[config.mk]
export PLATFORM = ihp-sg13g2
export DESIGN_NAME = pacman_motion_controller
export DESIGN_NICKNAME = d
export VERILOG_FILES = /design/src/rtl/pacman_pkg.sv /design/src/rtl/probe_addr_gen.sv /design/src/rtl/pacman_motion_controller.sv
export SDC_FILE = /design/constraint.sdc
export NUM_CORES = 1
export LEC_CHECK = 0
export BUFFER_PORTS_ARGS = -buffer_cell sg13g2_buf_2
export CAP_MARGIN = 10
export CELL_PAD_IN_SITES_DETAIL_PLACEMENT = 2
export CELL_PAD_IN_SITES_GLOBAL_PLACEMENT = 2
export CORE_MARGIN = 20
export CORE_UTILIZATION = 30
export CTS_BUF_LIST = sg13g2_buf_4 sg13g2_buf_8
export CTS_CLUSTER_DIAMETER = 200
export CTS_CLUSTER_SIZE = 5
export DETAILED_ROUTE_END_ITERATION = 16
export MAX_ROUTING_LAYER = Metal4
export PLACE_DENSITY_LB_ADDON = 0.1
export RECOVER_POWER = 25
export SLEW_MARGIN = 20
export SYNTH_ARGS = -nofsm -noshare
export SYNTH_HDL_FRONTEND = slang
export SYNTH_SLANG_ARGS = --single-unit
export TNS_END_PERCENT = 5
[constraint.sdc]
create_clock -name clk -period 2.6 [get_ports clk]
set_input_delay 0.13 -clock clk [delete_from_list [all_inputs] [get_ports clk]]
set_output_delay 0.13 -clock clk [all_outputs]
set_load 0.02 [all_outputs]
[src/rtl/pacman_pkg.sv]
// Shared types and screen geometry for the Pacman motion controller and the VGA pixel mux.
package pacman_pkg;

  localparam int SCREEN_W   = 640;
  localparam int SCREEN_H   = 480;
  localparam int SPRITE_PX  = 22;
  localparam int START_X_PX = 310;
  localparam int START_Y_PX = 230;
  localparam int MAP_ADDR_W = 20;

  typedef enum logic [1:0] {
    UP    = 2'd0,
    DOWN  = 2'd1,
    LEFT  = 2'd2,
    RIGHT = 2'd3
  } dir_t;

  typedef enum logic [2:0] {
    IDLE     = 3'd0,
    PROBE_A  = 3'd1,
    PROBE_B  = 3'd2,
    CAPTURE  = 3'd3,
    DECIDE   = 3'd4,
    STEP     = 3'd5
  } mc_state_t;

  // Button priority when several are held: up > down > left > right.
  function automatic dir_t btn_priority(input logic up, input logic down,
                                        input logic left);
    dir_t d;
    if (up)        d = UP;
    else if (down) d = DOWN;
    else if (left) d = LEFT;
    else           d = RIGHT;
    return d;
  endfunction

endpackage

[src/rtl/probe_addr_gen.sv]
// Leading-edge probe address for a sprite moving one pixel in a direction; flags moves
// that would leave the screen and forces the address to 0 for them.
module probe_addr_gen
  import pacman_pkg::*;
#(
  parameter int WIDTH  = SCREEN_W,
  parameter int HEIGHT = SCREEN_H,
  parameter int SPRITE = SPRITE_PX,
  parameter int ADDR_W = MAP_ADDR_W
) (
  input  logic [9:0]        x,
  input  logic [8:0]        y,
  input  dir_t              dir,
  input  logic              corner_b,
  output logic [ADDR_W-1:0] map_addr,
  output logic              out_of_bounds
);

  localparam logic [ADDR_W-1:0] W_A = ADDR_W'(WIDTH);
  localparam logic [ADDR_W-1:0] H_A = ADDR_W'(HEIGHT);
  localparam logic [ADDR_W-1:0] S_A = ADDR_W'(SPRITE);
  localparam logic [ADDR_W-1:0] ONE = ADDR_W'(1);

  logic [ADDR_W-1:0] xw;
  logic [ADDR_W-1:0] yw;
  logic [ADDR_W-1:0] px;
  logic [ADDR_W-1:0] py;

  assign xw = ADDR_W'(x);
  assign yw = ADDR_W'(y);

  always_comb begin
    px            = xw;
    py            = yw;
    out_of_bounds = 1'b0;
    unique case (dir)
      UP: begin
        out_of_bounds = (yw == '0);
        py            = yw - ONE;
        px            = corner_b ? (xw + S_A - ONE) : xw;
      end
      DOWN: begin
        out_of_bounds = ((yw + S_A) >= H_A);
        py            = yw + S_A;
        px            = corner_b ? (xw + S_A - ONE) : xw;
      end
      LEFT: begin
        out_of_bounds = (xw == '0);
        px            = xw - ONE;
        py            = corner_b ? (yw + S_A - ONE) : yw;
      end
      RIGHT: begin
        out_of_bounds = ((xw + S_A) >= W_A);
        px            = xw + S_A;
        py            = corner_b ? (yw + S_A - ONE) : yw;
      end
      default: ;
    endcase
    // Full-width product: WIDTH*y must not be truncated below ADDR_W.
    map_addr = out_of_bounds ? '0 : (px + W_A * py);
  end

endmodule

[src/rtl/pacman_motion_controller.sv]
// Per-frame Pacman movement scheduler: latches the requested turn, probes the walkability
// map at the sprite's leading edge, then steps one pixel, falls back to the heading, or stops.
module pacman_motion_controller
  import pacman_pkg::*;
#(
  parameter int WIDTH   = SCREEN_W,
  parameter int HEIGHT  = SCREEN_H,
  parameter int SPRITE  = SPRITE_PX,
  parameter int START_X = START_X_PX,
  parameter int START_Y = START_Y_PX,
  parameter int ADDR_W  = MAP_ADDR_W
) (
  input  logic              clk,
  input  logic              reset,
  input  logic              frame_tick,
  input  logic              move_en,
  input  logic              btn_up,
  input  logic              btn_down,
  input  logic              btn_left,
  input  logic              btn_right,
  output logic [ADDR_W-1:0] map_addr,
  input  logic              map_wall,
  output logic [9:0]        pacman_x,
  output logic [8:0]        pacman_y,
  output logic [1:0]        cur_dir,
  output logic              moving,
  output logic              blocked,
  output logic              move_done,
  output mc_state_t         dbg_state,
  output logic [1:0]        dbg_want_dir,
  output logic              dbg_want_v,
  output logic              dbg_cur_v
);

  mc_state_t         state_q, state_d;
  dir_t              cand_q, cand_d;
  dir_t              want_dir_q, want_dir_d;
  logic              want_v_q, want_v_d;
  dir_t              cur_dir_q, cur_dir_d;
  logic              cur_v_q, cur_v_d;
  logic [9:0]        x_q, x_d;
  logic [8:0]        y_q, y_d;
  logic              wall_a_q, wall_a_d;
  logic              wall_b_q, wall_b_d;
  logic              oob_q, oob_d;
  logic              moving_q, moving_d;
  logic              blocked_q, blocked_d;
  logic              done_q, done_d;
  logic [ADDR_W-1:0] addr_q, addr_d;

  dir_t              start_dir;
  logic              start_v;
  logic              fallback_ok;
  logic              cand_clear;
  dir_t              gen_dir;
  logic              gen_corner_b;
  logic [ADDR_W-1:0] gen_addr;
  logic              gen_oob;

  assign start_v     = want_v_q | cur_v_q;
  assign start_dir   = want_v_q ? want_dir_q : cur_dir_q;
  assign fallback_ok = want_v_q && (cand_q == want_dir_q) && cur_v_q && (cur_dir_q != want_dir_q);
  assign cand_clear  = !oob_q && !wall_a_q && !wall_b_q;

  // The registered address is computed one cycle ahead of the state that presents it.
  always_comb begin
    gen_dir      = cand_q;
    gen_corner_b = 1'b0;
    unique case (state_q)
      IDLE:    gen_dir = start_dir;
      PROBE_A: gen_corner_b = 1'b1;
      DECIDE:  gen_dir = cur_dir_q;
      default: ;
    endcase
  end

  probe_addr_gen #(
    .WIDTH  (WIDTH),
    .HEIGHT (HEIGHT),
    .SPRITE (SPRITE),
    .ADDR_W (ADDR_W)
  ) u_probe (
    .x             (x_q),
    .y             (y_q),
    .dir           (gen_dir),
    .corner_b      (gen_corner_b),
    .map_addr      (gen_addr),
    .out_of_bounds (gen_oob)
  );

  always_comb begin
    state_d    = state_q;
    cand_d     = cand_q;
    want_dir_d = want_dir_q;
    want_v_d   = want_v_q;
    cur_dir_d  = cur_dir_q;
    cur_v_d    = cur_v_q;
    x_d        = x_q;
    y_d        = y_q;
    wall_a_d   = wall_a_q;
    wall_b_d   = wall_b_q;
    oob_d      = oob_q;
    moving_d   = moving_q;
    blocked_d  = blocked_q;
    done_d     = 1'b0;
    addr_d     = '0;

    // Sticky turn request; only a new press replaces it.
    if (btn_up || btn_down || btn_left || btn_right) begin
      want_dir_d = btn_priority(btn_up, btn_down, btn_left);
      want_v_d   = 1'b1;
    end

    unique case (state_q)
      IDLE: begin
        if (frame_tick && move_en) begin
          if (start_v) begin
            cand_d  = start_dir;
            addr_d  = gen_addr;
            state_d = PROBE_A;
          end else begin
            done_d = 1'b1;
          end
        end
      end
      PROBE_A: begin
        addr_d  = gen_addr;
        oob_d   = gen_oob;
        state_d = PROBE_B;
      end
      PROBE_B: begin
        wall_a_d = map_wall;
        state_d  = CAPTURE;
      end
      CAPTURE: begin
        wall_b_d = map_wall;
        state_d  = DECIDE;
      end
      DECIDE: begin
        if (cand_clear) begin
          done_d  = 1'b1;
          state_d = STEP;
        end else if (fallback_ok) begin
          cand_d  = cur_dir_q;
          addr_d  = gen_addr;
          state_d = PROBE_A;
        end else begin
          blocked_d = 1'b1;
          moving_d  = 1'b0;
          done_d    = 1'b1;
          state_d   = IDLE;
        end
      end
      STEP: begin
        unique case (cand_q)
          UP:      y_d = y_q - 9'd1;
          DOWN:    y_d = y_q + 9'd1;
          LEFT:    x_d = x_q - 10'd1;
          RIGHT:   x_d = x_q + 10'd1;
          default: ;
        endcase
        cur_dir_d = cand_q;
        cur_v_d   = 1'b1;
        moving_d  = 1'b1;
        blocked_d = 1'b0;
        state_d   = IDLE;
      end
      default: state_d = IDLE;
    endcase
  end

  always_ff @(posedge clk or posedge reset) begin
    if (reset) begin
      state_q    <= IDLE;
      cand_q     <= UP;
      want_dir_q <= UP;
      want_v_q   <= 1'b0;
      cur_dir_q  <= UP;
      cur_v_q    <= 1'b0;
      x_q        <= 10'(START_X);
      y_q        <= 9'(START_Y);
      wall_a_q   <= 1'b0;
      wall_b_q   <= 1'b0;
      oob_q      <= 1'b0;
      moving_q   <= 1'b0;
      blocked_q  <= 1'b0;
      done_q     <= 1'b0;
      addr_q     <= '0;
    end else begin
      state_q    <= state_d;
      cand_q     <= cand_d;
      want_dir_q <= want_dir_d;
      want_v_q   <= want_v_d;
      cur_dir_q  <= cur_dir_d;
      cur_v_q    <= cur_v_d;
      x_q        <= x_d;
      y_q        <= y_d;
      wall_a_q   <= wall_a_d;
      wall_b_q   <= wall_b_d;
      oob_q      <= oob_d;
      moving_q   <= moving_d;
      blocked_q  <= blocked_d;
      done_q     <= done_d;
      addr_q     <= addr_d;
    end
  end

  assign map_addr     = addr_q;
  assign pacman_x     = x_q;
  assign pacman_y     = y_q;
  assign cur_dir      = cur_dir_q;
  assign moving       = moving_q;
  assign blocked      = blocked_q;
  assign move_done    = done_q;
  assign dbg_state    = state_q;
  assign dbg_want_dir = want_dir_q;
  assign dbg_want_v   = want_v_q;
  assign dbg_cur_v    = cur_v_q;

endmodule

# Word-level counts from Yosys, hierarchy flattened

Index checks and enable logic that the tools add are counted.
Widths: inputs -> output; s select.

Add/subtract/negate cells: 11
Multiply operators: 1
Magnitude comparators: 2
Eq/ne operators: 18
Muxes and demuxes: 40
Bitwise logic cells: 1
Reduce and logical (&&, ||, !) cells: 28

Operator list:

| operator              | number |
|---|---|
| $pmux 20 s3           | 3 |
| $mux 20               | 7 |
| $logic_not 20->1      | 2 |
| $sub 20x1->20 const B | 2 |
| $add 20x20->20        | 1 |
| $ge 20x10->1 const B  | 1 |
| $ge 20x9->1 const B   | 1 |
| $mul 3x20->13 const A | 1 |
| $pmux 10 s2           | 1 |
| $pmux 9 s2            | 1 |
| $pmux 3 s5            | 1 |
| $mux 2                | 7 |
| $add 10x5->11 const B | 1 |
| $mux 1                | 11 |
| $sub 10x1->11 const B | 1 |
| $add 10x1->10 const B | 1 |
| $add 9x5->10 const B  | 1 |
| $ne 2x2->1 const B    | 5 |
| $sub 10x1->10 const B | 1 |
| $sub 9x1->10 const B  | 1 |
| $add 9x1->9 const B   | 1 |
| $mux 3                | 3 |
| $sub 9x1->9 const B   | 1 |
| $eq 2x2->1 const B    | 4 |
| 20 further kinds      | 42 |

Register bits: 56
Output and inout bits: 51
Logic and storage cells: 116

# Depth between registers and ports, before layout

Gate-level depths: netlist of the first run.

Word-level depth: 11
Mapped depth: 17
Mapped depth without buffers: 13

# By module

Synthesis of the first run repeated with hierarchy kept, for this count alone.

Cells, all modules: 640
Area, all modules: 8,811.9 um2

By module, submodules not included:

| module                   | instances | cells an instance | area each (um2) | sequential area each (um2) |
|---|---|---|---|---|
| pacman_motion_controller | 1         | 260               | 4,871.5         | 2,743.4 |
| probe_addr_gen           | 1         | 380               | 3,940.4         | 0.0 |

# Worst setup path after synthesis of the first run

Ideal clock, no wire load.

Path type: register to register
Start point: register want_v_q (netlist: dbg_want_v)
End point: register addr_q[16] (netlist: map_addr[16])
Setup time: 0.122 ns
Data arrival time: 2.345 ns
Data required time: 2.478 ns
Path slack: 0.133 ns
Stages on the path, launching flop included: 17
Buffers on the path: 3
Path through: dfrbpq_1 -> buf_2 -> mux2_1 -> and2_1 -> buf_1 -> nor4_2 -> buf_8 -> a22oi_1 -> xnor2_1 -> o21ai_1 -> a221oi_1 -> xor2_1 -> and3_1 -> a21oi_2 -> or3_1 -> o21ai_1 -> mux2_1

Cells in the longest elaborated chain, start to end: 11
Elaborated cells between the ends (all ways): 23

RTL lines:

| what                              | line                                                             | RTL |
|---|---|---|
| start, declared                   | pacman_motion_controller.sv:38                                   | `logic want_v_q, want_v_d;` |
| start signal, assigned            | pacman_motion_controller.sv:193                                  | `want_v_q <= want_v_d;` |
| $mux 2                            | pacman_motion_controller.sv:61                                   | `assign start_dir = want_v_q ? want_dir_q : cur_dir_q;` |
| $pmux 2 s2                        | pacman_motion_controller.sv:69                                   | `unique case (state_q)` |
| $eq 2x2->1                        | probe_addr_gen.sv:36                                             | `unique case (dir)` |
| $reduce_or 2->1 (no line)         | n/a                                                              |  |
| $pmux 20 s3                       | probe_addr_gen.sv:36                                             |  |
| $mul 3x20->13                     | probe_addr_gen.sv:60                                             | `map_addr = out_of_bounds ? '0 : (px + W_A * py);` |
| $add 20x20->20                    | probe_addr_gen.sv:60                                             |  |
| $mux 20                           | probe_addr_gen.sv:60                                             |  |
| $mux 20, on equally long branches | pacman_motion_controller.sv:143, pacman_motion_controller.sv:117 |  |
| $mux 20, on equally long branches | pacman_motion_controller.sv:140, pacman_motion_controller.sv:116 |  |
| $pmux 20 s3 (*)                   | pacman_motion_controller.sv:114                                  | `unique case (state_q)` |
| net addr_d[16]                    | pacman_motion_controller.sv:49                                   | `logic [ADDR_W-1:0] addr_q, addr_d;` |
| end signal, assigned              | pacman_motion_controller.sv:204                                  | `addr_q <= addr_d;` |
| end, declared                     | pacman_motion_controller.sv:49                                   |  |

The timed path passes the listed nets; every way through them passes the cells marked *.
A chain may end at the register's enable or synchronous reset.

# Worst setup path after layout of the first run

Start point: register state_q[1] (netlist: dbg_state[1])
End point: register addr_q[18] (netlist: map_addr[18])

Cells in the longest elaborated chain, start to end: 11
Elaborated cells between the ends (all ways): 24

RTL lines:

| what                                          | line                                                             | RTL |
|---|---|---|
| start, declared                               | pacman_motion_controller.sv:35                                   | `mc_state_t state_q, state_d;` |
| start signal, assigned                        | pacman_motion_controller.sv:190                                  | `state_q <= state_d;` |
| $eq 3x3->1 or $logic_not 3->1 (tied branches) | pacman_motion_controller.sv:69, pacman_motion_controller.sv:114  |  |
| $pmux 2 s2                                    | pacman_motion_controller.sv:69                                   |  |
| $eq 2x2->1                                    | probe_addr_gen.sv:36                                             |  |
| $reduce_or 2->1 (no line)                     | n/a                                                              |  |
| $pmux 20 s3                                   | probe_addr_gen.sv:36                                             |  |
| $mul 3x20->13                                 | probe_addr_gen.sv:60                                             |  |
| $add 20x20->20                                | probe_addr_gen.sv:60                                             |  |
| $mux 20                                       | probe_addr_gen.sv:60                                             |  |
| $mux 20, on equally long branches             | pacman_motion_controller.sv:143, pacman_motion_controller.sv:117 |  |
| $mux 20, on equally long branches             | pacman_motion_controller.sv:140, pacman_motion_controller.sv:116 |  |
| $pmux 20 s3 (*)                               | pacman_motion_controller.sv:114                                  |  |
| net addr_d[18]                                | pacman_motion_controller.sv:49                                   |  |

Marks and branches as above.

==> impl_results.html, run 1 <==
<table>
<tr><th>Metric</th><th>Value</th></tr>
<tr><th colspan="2">Synthesis</th></tr>
<tr><td>Net count after synthesis</td><td>661</td></tr>
<tr><td>Prevailing post-synth register cell</td><td>sg13g2_dfrbpq_1</td></tr>
<tr><td>Commonest cells in the synthesized netlist</td><td>sg13g2_nand2_1, sg13g2_nor2_1, sg13g2_o21ai_1, sg13g2_xnor2_1, sg13g2_dfrbpq_1</td></tr>
<tr><td>Synthesized-area fraction occupied by and/or/nand/nor cells</td><td>0.301</td></tr>
<tr><td>Synthesized-area fraction occupied by ao, oa, aoi and oai cells</td><td>0.160</td></tr>
<tr><td>Synth top area cells</td><td>sg13g2_dfrbpq_1, sg13g2_xnor2_1, sg13g2_o21ai_1, sg13g2_nand2_1, sg13g2_nor2_1</td></tr>
<tr><td>Number of distinct standard cells referenced by the synthesized netlist</td><td>35</td></tr>
<tr><td>Synthesis warning total</td><td>1</td></tr>
<tr><td>Xor and xnor fraction of the mapped netlist area</td><td>0.116</td></tr>
<tr><td>Dominant combinational cell family by area after synthesis</td><td>simple AND/OR/NAND/NOR gates</td></tr>
<tr><td>Synth Instances</td><td>652</td></tr>
<tr><td>Cell with the most instances after synthesis</td><td>sg13g2_nand2_1</td></tr>
<tr><td>Dominant cell type by area after synthesis</td><td>sg13g2_dfrbpq_1</td></tr>
<tr><td>Portion of synthesized cell area occupied by the leading cell type</td><td>0.312</td></tr>
<tr><td>Flops &amp; latches, synth</td><td>55</td></tr>
<tr><td>Average instance area after synthesis</td><td>13.2 sq um</td></tr>
<tr><td>Sequential cell area fraction in the yosys report</td><td>0.312</td></tr>
<tr><td>Area of the mapped netlist</td><td>8640 sq um</td></tr>
<tr><td>Portion of netlist area occupied by mux cells</td><td>0.0403</td></tr>
<tr><th colspan="2">Setup path</th></tr>
<tr><td>CP Launch Type</td><td>register</td></tr>
<tr><td>Critical path fanouts, max</td><td>7</td></tr>
<tr><td>CP arrival</td><td>2.63 ns</td></tr>
<tr><td>R2R cell count</td><td>13</td></tr>
<tr><td>Worst endpoint required time</td><td>2.66 ns</td></tr>
<tr><td>Buffers and inverters on the worst path</td><td>0</td></tr>
<tr><td>Slowest stage cell on the critical path</td><td>sg13g2_nor4_2</td></tr>
<tr><td>Largest delay share family, worst path</td><td>compound AO/OA/AOI/OAI gates</td></tr>
<tr><td>Stage delay of the slowest cell on the critical path</td><td>0.28 ns</td></tr>
<tr><td>Number of cells on the critical path</td><td>13</td></tr>
<tr><td>Worst setup EP type</td><td>register</td></tr>
<tr><td>Launch instance of the worst register-to-register path</td><td>dbg_state[1]</td></tr>
<tr><td>Startpoint-to-endpoint class of the critical path</td><td>reg -&gt; reg</td></tr>
<tr><td>Worst Setup SP</td><td>dbg_state[1]</td></tr>
<tr><td>Capture point of the worst reg-to-reg path</td><td>map_addr[18]</td></tr>
<tr><td>Critical path cell sequence</td><td>or2_1 &gt; o21ai_1 &gt; nor4_2 &gt; a22oi_1 &gt; xnor2_1 &gt; a221oi_1 &gt; o21ai_1 &gt; nand3_1 &gt; a221oi_1 &gt; mux2_1 &gt; nor4_2 &gt; nand3_1 &gt; a21oi_1</td></tr>
<tr><td>Endpoint of the most critical setup path</td><td>map_addr[18]</td></tr>
<tr><td>Reg-to-reg slack, setup</td><td>0.03 ns</td></tr>
<tr><th colspan="2">STA</th></tr>
<tr><td>Min Tclk post-route</td><td>2.57 ns</td></tr>
<tr><td>Tightest Pin Transition</td><td>0.394 ns</td></tr>
<tr><td>Achievable frequency</td><td>0.389 GHz</td></tr>
<tr><td>Fin crit share</td><td>0.989</td></tr>
<tr><td>Worst-case headroom to the max-slew limit</td><td>0.843</td></tr>
<tr><td>Worst setup margin</td><td>0.0274 ns</td></tr>
<tr><td>Max-fanout violation count</td><td>0</td></tr>
<tr><td>Final number of hold-violating endpoints</td><td>0</td></tr>
<tr><td>Maximum clock skew at final layout</td><td>0.00593 ns</td></tr>
<tr><td>Setup repair after global routing missed its margin</td><td>true</td></tr>
<tr><td>Final slew viol count</td><td>0</td></tr>
<tr><td>Total setup violations reported at the end of the flow</td><td>0</td></tr>
<tr><th colspan="2">Clock tree</th></tr>
<tr><td>Clock buffer count from CTS</td><td>9</td></tr>
<tr><td>Clock transition at the register clock pins on the worst setup and hold paths after CTS</td><td>0.03 ns</td></tr>
<tr><td>Clock tree from TritonCTS</td><td>done</td></tr>
<tr><td>Number of levels in the clock H-tree</td><td>3</td></tr>
<tr><td>Maximum clock path buffer count</td><td>2</td></tr>
<tr><td>Clock sinks</td><td>55</td></tr>
<tr><td>Clock tree root driver cell</td><td>sg13g2_buf_8</td></tr>
<tr><td>Worst-Skew Late Latency</td><td>0.19 ns</td></tr>
<tr><th colspan="2">Global route</th></tr>
<tr><td>Total overflow reported by the global router</td><td>0</td></tr>
<tr><td>All-layer global routing usage</td><td>0.0959</td></tr>
<tr><td>Antenna violations before repair</td><td>0</td></tr>
<tr><td>Pin count of the biggest net entering global routing</td><td>9</td></tr>
<tr><td>Number of global-route vias before repair</td><td>5378</td></tr>
<tr><td>Wire length of the first global-routing pass</td><td>35900 um</td></tr>
<tr><th colspan="2">Floorplan</th></tr>
<tr><td>Number of tap cells inserted</td><td>0</td></tr>
<tr><td>Chip height</td><td>210 um</td></tr>
<tr><td>Effective utilization at floorplan</td><td>0.306</td></tr>
<tr><td>Floorplan core area</td><td>28200 sq um</td></tr>
<tr><td>Number of core rows</td><td>44</td></tr>
<tr><td>Number of placed I/O pins</td><td>60</td></tr>
<tr><td>Die extent in x</td><td>210 um</td></tr>
<tr><td>Die footprint</td><td>44000 sq um</td></tr>
<tr><th colspan="2">Routing</th></tr>
<tr><td>Antenna violation net count after detailed routing</td><td>0</td></tr>
<tr><td>Detailed Route WL</td><td>22700 um</td></tr>
<tr><td>Post-detailed-route DRC marker count</td><td>0</td></tr>
<tr><td>Number of optimization iterations in the first detailed-route pass</td><td>4</td></tr>
<tr><td>Total via count in the routed design</td><td>4796</td></tr>
<tr><td>Routed len/inst</td><td>29.5 um</td></tr>
<tr><td>Iteration-0 DRC count of the detailed router</td><td>241</td></tr>
<tr><td>Number of vias per cell after detailed routing</td><td>6.24</td></tr>
<tr><th colspan="2">Power</th></tr>
<tr><td>Reported net switching power</td><td>2.81 mW</td></tr>
<tr><td>Internal power component</td><td>3.60 mW</td></tr>
<tr><td>Part of the power in registers</td><td>0.256</td></tr>
<tr><td>Switching part of the total</td><td>0.439</td></tr>
<tr><td>Leakage power summed over all cells</td><td>1170 nW</td></tr>
<tr><td>Ratio of total power to cell area</td><td>659 nW/um^2</td></tr>
<tr><td>Peak VDD IR</td><td>0.0120 V</td></tr>
<tr><td>Clock network power share</td><td>0.072</td></tr>
<tr><td>Share of total power in combinational logic</td><td>0.672</td></tr>
<tr><th colspan="2">Placed design</th></tr>
<tr><td>Dpl ws</td><td>-0.0250 ns</td></tr>
<tr><td>Half-perimeter wire length after placement</td><td>18500 um</td></tr>
<tr><td>Total of buffers placed on input and output ports</td><td>58</td></tr>
<tr><td>Routability congestion estimate</td><td>0.652</td></tr>
<tr><td>Number of placed cells counting well taps</td><td>738</td></tr>
<tr><th colspan="2">Run status</th></tr>
<tr><td>Run status</td><td>finished, final reports clean</td></tr>
<tr><th colspan="2">Run</th></tr>
<tr><td>Number of maximum-capacitance constraint violations</td><td>0</td></tr>
<tr><th colspan="2">Cells and area</th></tr>
<tr><td>Number of standard cells in the final layout excluding fillers</td><td>769</td></tr>
<tr><td>Total inserted antenna cells</td><td>0</td></tr>
<tr><td>P&amp;R area growth vs syn</td><td>12.7%</td></tr>
<tr><td>Layout cell share with drive strength beyond 1</td><td>0.0988</td></tr>
<tr><td>Number of nets at the end of the flow</td><td>779</td></tr>
<tr><th colspan="2">Min path</th></tr>
<tr><td>Path type of the worst min-delay path</td><td>in -&gt; reg</td></tr>
</table>
worst min path at each step:
| stage | from | slack (ns) | to | cells after the start |
|---|---|---|---|---|
| 2_1_floorplan | btn_up | 0.18 | dbg_want_dir[0] | 1 |
| 3_3_place_gp | btn_up | 0.26 | dbg_want_dir[0] | 2 |
| 3_5_place_dp | btn_up | 0.26 | dbg_want_dir[0] | 2 |
| 4_1_cts | btn_up | 0.05 | dbg_want_dir[0] | 2 |
| 5_1_grt | btn_up | 0.06 | dbg_want_dir[0] | 2 |
| 6_report | btn_up | 0.08 | dbg_want_dir[0] | 2 |
final cells by class:
| type | count | area (sq um) |
|---|---|---|
| clock buffers | 9 | 212 |
| flip-flops and latches | 55 | 2700 |
| inverters | 30 | 163 |
| multi-input cells | 515 | 5380 |
| fillers | 2032 | 18400 |
| tie cells | 1 | 7.26 |
| clock inverters | 1 | 5.44 |
| repair buffers | 158 | 1270 |
metrics by stage:
step           cell area, sq um   util  total power, mW  TNS [ns]  hold WS (ns)
4_1_cts                    9570  0.340             6.29         0        0.0548
5_1_grt                    9730  0.345             6.98    -0.412        0.0644
3_3_place_gp               9350  0.332             5.68         0         0.265
3_5_place_dp               9350  0.332             5.80   -0.0250         0.265
6_report                   9730  0.345             6.41         0        0.0766
2_1_floorplan              8640      -             4.70         0         0.183
routing by layer:
metal | vias up | routed length, um | share of wire | track usage
Metal3 | 32 | 10200 | 0.45 | 0.110
Metal4 | 0 | 238 | 0.011 | 0
Metal5 | - | 0 | 0 | -
Metal2 | 2257 | 12300 | 0.54 | 0.173
Metal1 | 2507 | - | - | -
kinds of logic after synthesis:
kind of cell | after synthesis
and+or+nand+nor | 292
muxes | 17
AOI/OAI and AO/OA | 137
other | 1
DFF | 55
buffers and inverters | 81
xor gates and xnor gates | 69
sequential cells by signal, summed over array words and instances, names as in the netlist, 2 cells and up:
signal        flops
cand_q            2
cur_dir           2
dbg_state         3
dbg_want_dir      2
map_addr         19
pacman_x         10
pacman_y          9
cells in the final DEF (no fill, tap or decap), types with 2 or more instances in the layout:
master	netlist	final
sg13g2_o21ai_1	60	60
sg13g2_nor3_1	21	20
sg13g2_a21oi_2	1	3
sg13g2_dfrbpq_1	55	52
sg13g2_nor3_2	2	3
sg13g2_nor4_1	20	20
sg13g2_nor2b_1	10	10
sg13g2_or3_1	5	4
sg13g2_nand3_1	16	16
sg13g2_and2_1	19	17
sg13g2_nor2_1	64	61
sg13g2_nand2b_1	23	23
sg13g2_xor2_1	9	9
sg13g2_buf_2	13	40
sg13g2_nand4_1	6	6
sg13g2_nand2_1	73	71
sg13g2_and2_2	0	2
sg13g2_nand3b_1	8	8
sg13g2_nor2_2	2	5
sg13g2_buf_1	34	115
sg13g2_a221oi_1	11	11
sg13g2_mux2_1	15	13
sg13g2_xnor2_1	60	60
sg13g2_mux2_2	0	2
sg13g2_a21o_1	11	11
sg13g2_a22oi_1	17	17
sg13g2_nand2_2	0	2
sg13g2_buf_8	2	12
sg13g2_a21oi_1	37	35
sg13g2_mux4_1	2	2
sg13g2_and4_1	2	2
sg13g2_nor4_2	2	2
sg13g2_and3_1	13	12
sg13g2_dfrbpq_2	0	3
sg13g2_inv_1	30	31
sg13g2_or2_1	5	5
worst register-to-register path, stage by stage, from the launching register on:
cell and delay, ns:
sg13g2_dfrbpq_2 0.23, sg13g2_or2_1 0.14, sg13g2_o21ai_1 0.16, sg13g2_nor4_2 0.28, sg13g2_a22oi_1 0.17, sg13g2_xnor2_1 0.27
sg13g2_a221oi_1 0.11, sg13g2_o21ai_1 0.17, sg13g2_nand3_1 0.14, sg13g2_a221oi_1 0.17, sg13g2_mux2_1 0.24, sg13g2_nor4_2 0.18
sg13g2_nand3_1 0.12, sg13g2_a21oi_1 0.09
timing repair:
item / in CTS / in global routing
setup buffers: 1 / 20
resized for setup: 2 / 19
endpoints found under the setup margin: 1 / 7
hold buffers: 0 / 0
pin swaps: 1 / 16
endpoints found under the hold margin: 0 / 0
power groups by stage:
stage               sequential (mW)  combinational, mW  clock, mW
detailed placement             1.65               4.15          0
global placement               1.64               4.04          0
global route                   1.66               4.80      0.515
finish                         1.64               4.31      0.462
CTS                            1.64               4.17      0.480
floorplan                      1.67               3.03          0
Note: power is estimated with default switching activity, not from simulation.
==> run 2, diff against run 1 <==
- CORE_MARGIN: 20 -> 25
- clock period: 2.6 -> 3.1 ns (I/O delays scaled with it)
==> run 2 against run 1 <==
Wire length shrank 2.1%. Sequential power shrank 16%. Clock skew shrank 0.0023 ns. Hold slack improved by 0.035 ns. First-iteration DRC count is 36% lower. Fmax is 8.6% lower. Clock power shrank 16%. Die area grew 9.8%. Core utilization down 1.4 points. Critical path type unchanged. Critical endpoint is now map_addr[16]. Largest cell class unchanged. Largest power group unchanged.
==> impl_results.html, run 2 (same netlist as run 1, synthesis figures left out) <==
<table>
<tr><th>Metric</th><th>Value</th></tr>
<tr><th colspan="2">Floorplan</th></tr>
<tr><td>Number of tap cells inserted</td><td>0</td></tr>
<tr><td>Chip height</td><td>220 um</td></tr>
<tr><td>Number of core rows</td><td>44</td></tr>
<tr><td>Number of placed I/O pins</td><td>60</td></tr>
<tr><td>Floorplan core area</td><td>28100 sq um</td></tr>
<tr><td>Die extent in x</td><td>220 um</td></tr>
<tr><td>Die footprint</td><td>48300 sq um</td></tr>
<tr><td>Effective utilization at floorplan</td><td>0.307</td></tr>
<tr><th colspan="2">Placed design</th></tr>
<tr><td>Total of buffers placed on input and output ports</td><td>58</td></tr>
<tr><td>Routability congestion estimate</td><td>0.620</td></tr>
<tr><td>Half-perimeter wire length after placement</td><td>18500 um</td></tr>
<tr><td>Dpl ws</td><td>0.226 ns</td></tr>
<tr><th colspan="2">Cells and area</th></tr>
<tr><td>Layout cell share with drive strength beyond 1</td><td>0.0732</td></tr>
<tr><td>Most common library cell in the layout ignoring fill and taps</td><td>sg13g2_buf_1</td></tr>
<tr><td>P&amp;R area growth vs syn</td><td>7.86%</td></tr>
<tr><td>Final core utilization</td><td>0.331</td></tr>
<tr><td>Commonest cells after routing, fill and taps aside</td><td>sg13g2_buf_1, sg13g2_nand2_1, sg13g2_nor2_1</td></tr>
<tr><td>Total inserted antenna cells</td><td>0</td></tr>
<tr><td>Max reg flops</td><td>19</td></tr>
<tr><td>Number of nets at the end of the flow</td><td>734</td></tr>
<tr><th colspan="2">Global route</th></tr>
<tr><td>Wire length of the first global-routing pass</td><td>35100 um</td></tr>
<tr><td>Total overflow reported by the global router</td><td>0</td></tr>
<tr><td>Antenna violations before repair</td><td>0</td></tr>
<tr><td>Number of global-route vias before repair</td><td>5219</td></tr>
<tr><td>All-layer global routing usage</td><td>0.0859</td></tr>
<tr><td>Pin count of the biggest net entering global routing</td><td>9</td></tr>
<tr><th colspan="2">STA</th></tr>
<tr><td>Maximum clock skew at final layout</td><td>0.00361 ns</td></tr>
<tr><td>Final number of hold-violating endpoints</td><td>0</td></tr>
<tr><td>Total setup violations reported at the end of the flow</td><td>0</td></tr>
<tr><td>Achievable frequency</td><td>0.355 GHz</td></tr>
<tr><td>Final slew viol count</td><td>0</td></tr>
<tr><td>Setup repair after global routing missed its margin</td><td>false</td></tr>
<tr><td>Min Tclk post-route</td><td>2.81 ns</td></tr>
<tr><td>Tightest Pin Transition</td><td>0.532 ns</td></tr>
<tr><td>Worst-case headroom to the max-slew limit</td><td>0.788</td></tr>
<tr><td>Fin crit share</td><td>0.908</td></tr>
<tr><td>Final sum of negative setup slack</td><td>0 ns</td></tr>
<tr><td>Worst setup margin</td><td>0.286 ns</td></tr>
<tr><td>Max-fanout violation count</td><td>0</td></tr>
<tr><th colspan="2">Setup path</th></tr>
<tr><td>Reg-to-reg slack, setup</td><td>0.29 ns</td></tr>
<tr><td>CP Launch Type</td><td>register</td></tr>
<tr><td>Capture point of the worst reg-to-reg path</td><td>map_addr[16]</td></tr>
<tr><td>Startpoint-to-endpoint class of the critical path</td><td>reg -&gt; reg</td></tr>
<tr><td>Critical path fanouts, max</td><td>7</td></tr>
<tr><td>Launch instance of the worst register-to-register path</td><td>dbg_state[0]</td></tr>
<tr><td>R2R cell count</td><td>13</td></tr>
<tr><td>CP arrival</td><td>2.88 ns</td></tr>
<tr><td>Worst setup EP type</td><td>register</td></tr>
<tr><td>Worst endpoint required time</td><td>3.16 ns</td></tr>
<tr><th colspan="2">Clock tree</th></tr>
<tr><td>Worst-Skew Late Latency</td><td>0.18 ns</td></tr>
<tr><td>Clock transition at the register clock pins on the worst setup and hold paths after CTS</td><td>0.03 ns</td></tr>
<tr><td>Number of levels in the clock H-tree</td><td>3</td></tr>
<tr><td>Post-CTS Repair Setup Buffers</td><td>0</td></tr>
<tr><td>Clock buffer count from CTS</td><td>9</td></tr>
<tr><td>Clock sinks</td><td>55</td></tr>
<tr><td>Number of buffers added to fix hold violations after cts</td><td>0</td></tr>
<tr><td>Number of cells upsized or downsized after cts</td><td>0</td></tr>
<tr><td>Maximum clock path buffer count</td><td>2</td></tr>
<tr><td>Clock tree from TritonCTS</td><td>done</td></tr>
<tr><td>Clock tree root driver cell</td><td>sg13g2_buf_8</td></tr>
<tr><th colspan="2">Power</th></tr>
<tr><td>Peak VDD IR</td><td>0.00487 V</td></tr>
<tr><td>Total power draw</td><td>5.05 mW</td></tr>
<tr><td>Leakage power summed over all cells</td><td>1180 nW</td></tr>
<tr><td>Ratio of total power to cell area</td><td>542 nW/um^2</td></tr>
<tr><th colspan="2">Min path</th></tr>
<tr><td>Endpoint of the worst hold-timing path</td><td>dbg_want_dir[1]</td></tr>
<tr><td>Path type of the worst min-delay path</td><td>in -&gt; reg</td></tr>
<tr><td>Hold path startpoint</td><td>btn_down</td></tr>
<tr><td>Hold Path Cell Cnt</td><td>2</td></tr>
<tr><th colspan="2">Run</th></tr>
<tr><td>Number of maximum-capacitance constraint violations</td><td>0</td></tr>
<tr><th colspan="2">Routing</th></tr>
<tr><td>Post-route Metal2 wirelength</td><td>11700 um</td></tr>
<tr><td>Total via count in the routed design</td><td>4657</td></tr>
<tr><td>Routed len/inst</td><td>30.6 um</td></tr>
<tr><td>Routed wire length on Metal4</td><td>176 um</td></tr>
<tr><td>Number of optimization iterations in the first detailed-route pass</td><td>4</td></tr>
<tr><td>Antenna violation net count after detailed routing</td><td>0</td></tr>
<tr><td>Detailed Route WL</td><td>22200 um</td></tr>
<tr><td>Post-detailed-route DRC marker count</td><td>0</td></tr>
<tr><td>Metal3 routed WL</td><td>10300 um</td></tr>
<tr><td>Iteration-0 DRC count of the detailed router</td><td>154</td></tr>
<tr><td>Number of vias per cell after detailed routing</td><td>6.43</td></tr>
<tr><th colspan="2">Run status</th></tr>
<tr><td>Run status</td><td>finished, final reports clean</td></tr>
</table>
[run 2: cell count changes in the layout (fill, tap and decap cells not counted), sizes merged]
| cell | change |
|---|---|
| buf | -45 |
[run 2: power by group]
group	internal (mW)	switching, mW
Clock	0.215	0.170
Sequential	1.26	0.114
Combinational	1.33	1.96
Total	2.81	2.24
[run 2: layer usage]
layer | vias up | share of wire | GRT usage
Metal2 | 2202 | 0.53 | 0.149
Metal4 | 0 | 0.0079 | 0
Metal5 | - | 0 | -
Metal3 | 37 | 0.46 | 0.104
Metal1 | 2418 | - | -
[run 2: layout make-up]
cell class              count  area, sq um
clock buffers               9          212
clock inverters             1         5.44
fillers                  2051        18800
inverters                  30          163
multi-input cells         515         5330
flip-flops and latches     55         2690
tie cells                   1         7.26
repair buffers            113          902
[run 2: worst max-delay path: stages, from the launching register on]
cell and delay [ns]:
sg13g2_dfrbpq_1 0.23, sg13g2_or2_1 0.19, sg13g2_o21ai_1 0.23, sg13g2_o21ai_1 0.25
sg13g2_and3_1 0.15, sg13g2_a221oi_1 0.37, sg13g2_nor2b_1 0.22, sg13g2_a22oi_1 0.11
sg13g2_a21oi_1 0.13, sg13g2_a21oi_1 0.11, sg13g2_xnor2_1 0.23, sg13g2_nand4_1 0.19
sg13g2_o21ai_1 0.08, sg13g2_mux2_1 0.18
[run 2: worst max-delay path by stage]
stage / from / to / slack, ns / depth (start not counted)
6_report: dbg_state[0] / map_addr[16] / 0.29 / 13
5_1_grt: dbg_state[0] / map_addr[16] / 0.01 / 12
4_1_cts: dbg_state[0] / map_addr[16] / 0.21 / 13
3_5_place_dp: dbg_state[0] / map_addr[16] / 0.23 / 13
3_3_place_gp: dbg_state[0] / map_addr[16] / 0.39 / 13
2_1_floorplan: dbg_want_v / map_addr[16] / 0.63 / 16
[run 2: stage by stage]
step / instances / hold slack [ns] / area, sq um
detailed placement: 714 / 0.296 / 9140
CTS: 724 / 0.0894 / 9360
global placement: 714 / 0.281 / 9140
floorplan: 652 / 0.208 / 8640
global route: 724 / 0.0892 / 9320
finish: 724 / 0.111 / 9320
==> run 3, diff against run 2 <==
- CORE_UTILIZATION: 30 -> 41
==> run 3 against run 2 <==
Via count up 1.2%. Largest power group unchanged. Non-clock buffer count shrank 5. Largest cell class unchanged. Die area is 21% lower. Critical path type unchanged. Core utilization increased by 12 points. Cell count decreased by 0.69%. Setup slack improved by 0.014 ns. Clock skew up 0.0061 ns.
==> impl_results.html, run 3 (same netlist as run 1, synthesis figures left out) <==
<table>
<tr><th>Metric</th><th>Value</th></tr>
<tr><th colspan="2">Run status</th></tr>
<tr><td>Run status</td><td>finished, final reports clean</td></tr>
<tr><th colspan="2">Cells and area</th></tr>
<tr><td>Total inserted antenna cells</td><td>0</td></tr>
<tr><td>Max reg flops</td><td>19</td></tr>
<tr><td>Area taken by flip-flops and latches</td><td>2690 sq um</td></tr>
<tr><td>Number of nets at the end of the flow</td><td>729</td></tr>
<tr><td>Filler cell count</td><td>1446</td></tr>
<tr><td>Number of standard cells in the final layout excluding fillers</td><td>719</td></tr>
<tr><td>Final core utilization</td><td>0.447</td></tr>
<tr><td>Area of the multi-input gates</td><td>5330 sq um</td></tr>
<tr><td>Layout cell share with drive strength beyond 1</td><td>0.0876</td></tr>
<tr><td>P&amp;R area growth vs syn</td><td>7.50%</td></tr>
<tr><td>Most common library cell in the layout ignoring fill and taps</td><td>sg13g2_nand2_1</td></tr>
<tr><td>Commonest cells after routing, fill and taps aside</td><td>sg13g2_nand2_1, sg13g2_nor2_1, sg13g2_buf_1</td></tr>
<tr><th colspan="2">Routing</th></tr>
<tr><td>Detailed Route WL</td><td>21900 um</td></tr>
<tr><td>Total via count in the routed design</td><td>4711</td></tr>
<tr><td>Number of vias per cell after detailed routing</td><td>6.55</td></tr>
<tr><td>Number of optimization iterations in the first detailed-route pass</td><td>4</td></tr>
<tr><td>Post-detailed-route DRC marker count</td><td>0</td></tr>
<tr><td>Iteration-0 DRC count of the detailed router</td><td>223</td></tr>
<tr><td>Antenna violation net count after detailed routing</td><td>0</td></tr>
<tr><td>Routed len/inst</td><td>30.5 um</td></tr>
<tr><th colspan="2">Power</th></tr>
<tr><td>Switching part of the total</td><td>0.450</td></tr>
<tr><td>Ratio of total power to cell area</td><td>547 nW/um^2</td></tr>
<tr><td>Peak VDD IR</td><td>0.0171 V</td></tr>
<tr><td>Part of the power in registers</td><td>0.270</td></tr>
<tr><td>Reported net switching power</td><td>2.28 mW</td></tr>
<tr><td>Clock network power share</td><td>0.081</td></tr>
<tr><td>Internal power component</td><td>2.79 mW</td></tr>
<tr><td>Share of total power in combinational logic</td><td>0.650</td></tr>
<tr><td>Leakage power summed over all cells</td><td>730 nW</td></tr>
<tr><th colspan="2">Setup path</th></tr>
<tr><td>Buffers and inverters on the worst path</td><td>1</td></tr>
<tr><td>Worst setup EP type</td><td>register</td></tr>
<tr><td>CP Launch Type</td><td>register</td></tr>
<tr><td>Critical path cell sequence</td><td>buf_1 &gt; nand2b_1 &gt; nor2_2 &gt; a21oi_1 &gt; nor3_1 &gt; a22oi_1 &gt; and2_1 &gt; a221oi_1 &gt; nand2_1 &gt; xor2_1 &gt; a21oi_2 &gt; or3_1 &gt; o21ai_1 &gt; mux2_1</td></tr>
<tr><td>CP arrival</td><td>2.86 ns</td></tr>
<tr><td>Largest delay share family, worst path</td><td>simple AND/OR/NAND/NOR gates</td></tr>
<tr><td>Startpoint-to-endpoint class of the critical path</td><td>reg -&gt; reg</td></tr>
<tr><td>Worst endpoint required time</td><td>3.16 ns</td></tr>
<tr><td>Stage delay of the slowest cell on the critical path</td><td>0.25 ns</td></tr>
<tr><td>Critical path fanouts, max</td><td>8</td></tr>
<tr><td>Slowest stage cell on the critical path</td><td>sg13g2_nor3_1</td></tr>
<tr><th colspan="2">Global route</th></tr>
<tr><td>Metal4 Track Usage GR</td><td>0</td></tr>
<tr><td>Metal2 capacity usage during global routing</td><td>0.194</td></tr>
<tr><td>Pin count of the biggest net entering global routing</td><td>9</td></tr>
<tr><td>Antenna violations before repair</td><td>0</td></tr>
<tr><td>Metal3 Usage GRT</td><td>0.121</td></tr>
<tr><td>All-layer global routing usage</td><td>0.106</td></tr>
<tr><td>Number of global-route vias before repair</td><td>5139</td></tr>
<tr><td>Wire length of the first global-routing pass</td><td>35100 um</td></tr>
<tr><td>Layer with the highest usage</td><td>Metal2</td></tr>
<tr><td>Total overflow reported by the global router</td><td>0</td></tr>
<tr><th colspan="2">Floorplan</th></tr>
<tr><td>Effective utilization at floorplan</td><td>0.416</td></tr>
<tr><td>Number of core rows</td><td>38</td></tr>
<tr><td>Number of placed I/O pins</td><td>60</td></tr>
<tr><td>Chip height</td><td>195 um</td></tr>
<tr><td>Die footprint</td><td>38100 sq um</td></tr>
<tr><td>Die extent in x</td><td>195 um</td></tr>
<tr><td>Floorplan core area</td><td>20800 sq um</td></tr>
<tr><td>Number of tap cells inserted</td><td>0</td></tr>
<tr><th colspan="2">Placed design</th></tr>
<tr><td>Half-perimeter wire length after placement</td><td>17800 um</td></tr>
<tr><td>Number of placed cells counting well taps</td><td>709</td></tr>
<tr><td>Total of buffers placed on input and output ports</td><td>58</td></tr>
<tr><td>Routability congestion estimate</td><td>0.636</td></tr>
<tr><th colspan="2">Min path</th></tr>
<tr><td>Path type of the worst min-delay path</td><td>in -&gt; reg</td></tr>
<tr><th colspan="2">STA</th></tr>
<tr><td>Worst-case headroom to the max-slew limit</td><td>0.795</td></tr>
<tr><td>Final number of hold-violating endpoints</td><td>0</td></tr>
<tr><td>Maximum clock skew at final layout</td><td>0.00971 ns</td></tr>
<tr><td>Max-fanout violation count</td><td>0</td></tr>
<tr><td>Final sum of negative setup slack</td><td>0 ns</td></tr>
<tr><td>Achievable frequency</td><td>0.357 GHz</td></tr>
<tr><td>Final slew viol count</td><td>0</td></tr>
<tr><td>Setup repair after global routing missed its margin</td><td>false</td></tr>
<tr><td>Min Tclk post-route</td><td>2.80 ns</td></tr>
<tr><td>Total setup violations reported at the end of the flow</td><td>0</td></tr>
<tr><td>Fin crit share</td><td>0.903</td></tr>
<tr><td>Tightest Pin Transition</td><td>0.513 ns</td></tr>
<tr><th colspan="2">Clock tree</th></tr>
<tr><td>Clock tree root driver cell</td><td>sg13g2_buf_8</td></tr>
<tr><td>Number of levels in the clock H-tree</td><td>3</td></tr>
<tr><td>Maximum clock path buffer count</td><td>2</td></tr>
<tr><td>Clock tree from TritonCTS</td><td>done</td></tr>
<tr><td>Worst-Skew Late Latency</td><td>0.19 ns</td></tr>
<tr><td>Clock buffer count from CTS</td><td>9</td></tr>
<tr><td>Clock sinks</td><td>55</td></tr>
<tr><td>Clock transition at the register clock pins on the worst setup and hold paths after CTS</td><td>0.03 ns</td></tr>
<tr><th colspan="2">Run</th></tr>
<tr><td>Number of maximum-capacitance constraint violations</td><td>0</td></tr>
</table>
## run 3: changes by cell type in the layout (fill, tap and decap cells not counted), sizes merged
cell | previous run | this run
buf | 122 | 117
## run 3: routing by layer
layer,wire length (um),up-vias
Metal1,-,2407
Metal2,11900,2237
Metal3,9630,67
Metal4,369,0
Metal5,0,-
## run 3: power by group through the flow
stage               Sequential (mW)  Combinational (mW)  Clock (mW)
global placement               1.37                3.16           0
detailed placement             1.38                3.30           0
finish                         1.37                3.30       0.410
CTS                            1.37                3.32       0.423
global route                   1.39                3.68       0.453
floorplan                      1.40                2.54           0
## run 3: final timing paths
check / depth (start not counted) / slack (ns) / endpoint / startpoint
max: 14 / 0.30 / map_addr[16] / dbg_state[2]
min reg2reg: 2 / 0.29 / blocked / blocked
min in group asynchronous: 2 / 0.26 / pacman_x[7] / reset
min: 2 / 0.11 / dbg_want_dir[0] / btn_up
max reg2reg: 14 / 0.30 / map_addr[16] / dbg_state[2]
max in group asynchronous: 5 / 2.06 / pacman_y[7] / reset
## run 3: timing repair
action / in CTS / in global routing
gates resized for setup: 0 / 1
setup endpoints to repair: 0 / 2
hold buffers: 0 / 0
setup buffers: 0 / 0
## run 3: stage by stage
step | setup WS (ns) | area (sq um) | power, mW | hold WS (ns)
3_3_place_gp | 0.416 | 9080 | 4.53 | 0.275
3_5_place_dp | 0.314 | 9080 | 4.68 | 0.284
5_1_grt | 0.0204 | 9280 | 5.53 | 0.0881
4_1_cts | 0.279 | 9300 | 5.12 | 0.0906
6_report | 0.300 | 9280 | 5.07 | 0.106
2_1_floorplan | 0.633 | 8640 | 3.94 | 0.208
## run 3: area by class of cell
| cell class | instances | share of cell area |
|---|---|---|
| multi-input combinational | 515 | 0.575 |
| sequential | 55 | 0.290 |
| timing repair buffer | 108 | 0.0934 |
| clock buffer | 9 | 0.0229 |
| inverter | 30 | 0.0176 |
| tie | 1 | 0.000782 |
| clock inverter | 1 | 0.000586 |
## run 3: worst reg2reg max path: stages (launching register included)
cell             delay [ns]
sg13g2_dfrbpq_1        0.21
sg13g2_buf_1           0.17
sg13g2_nand2b_1        0.17
sg13g2_nor2_2          0.22
sg13g2_a21oi_1         0.18
sg13g2_nor3_1          0.25
sg13g2_a22oi_1         0.25
sg13g2_and2_1          0.15
sg13g2_a221oi_1        0.19
sg13g2_nand2_1         0.15
sg13g2_xor2_1          0.19
sg13g2_a21oi_2         0.12
sg13g2_or3_1           0.15
sg13g2_o21ai_1         0.10
sg13g2_mux2_1          0.18
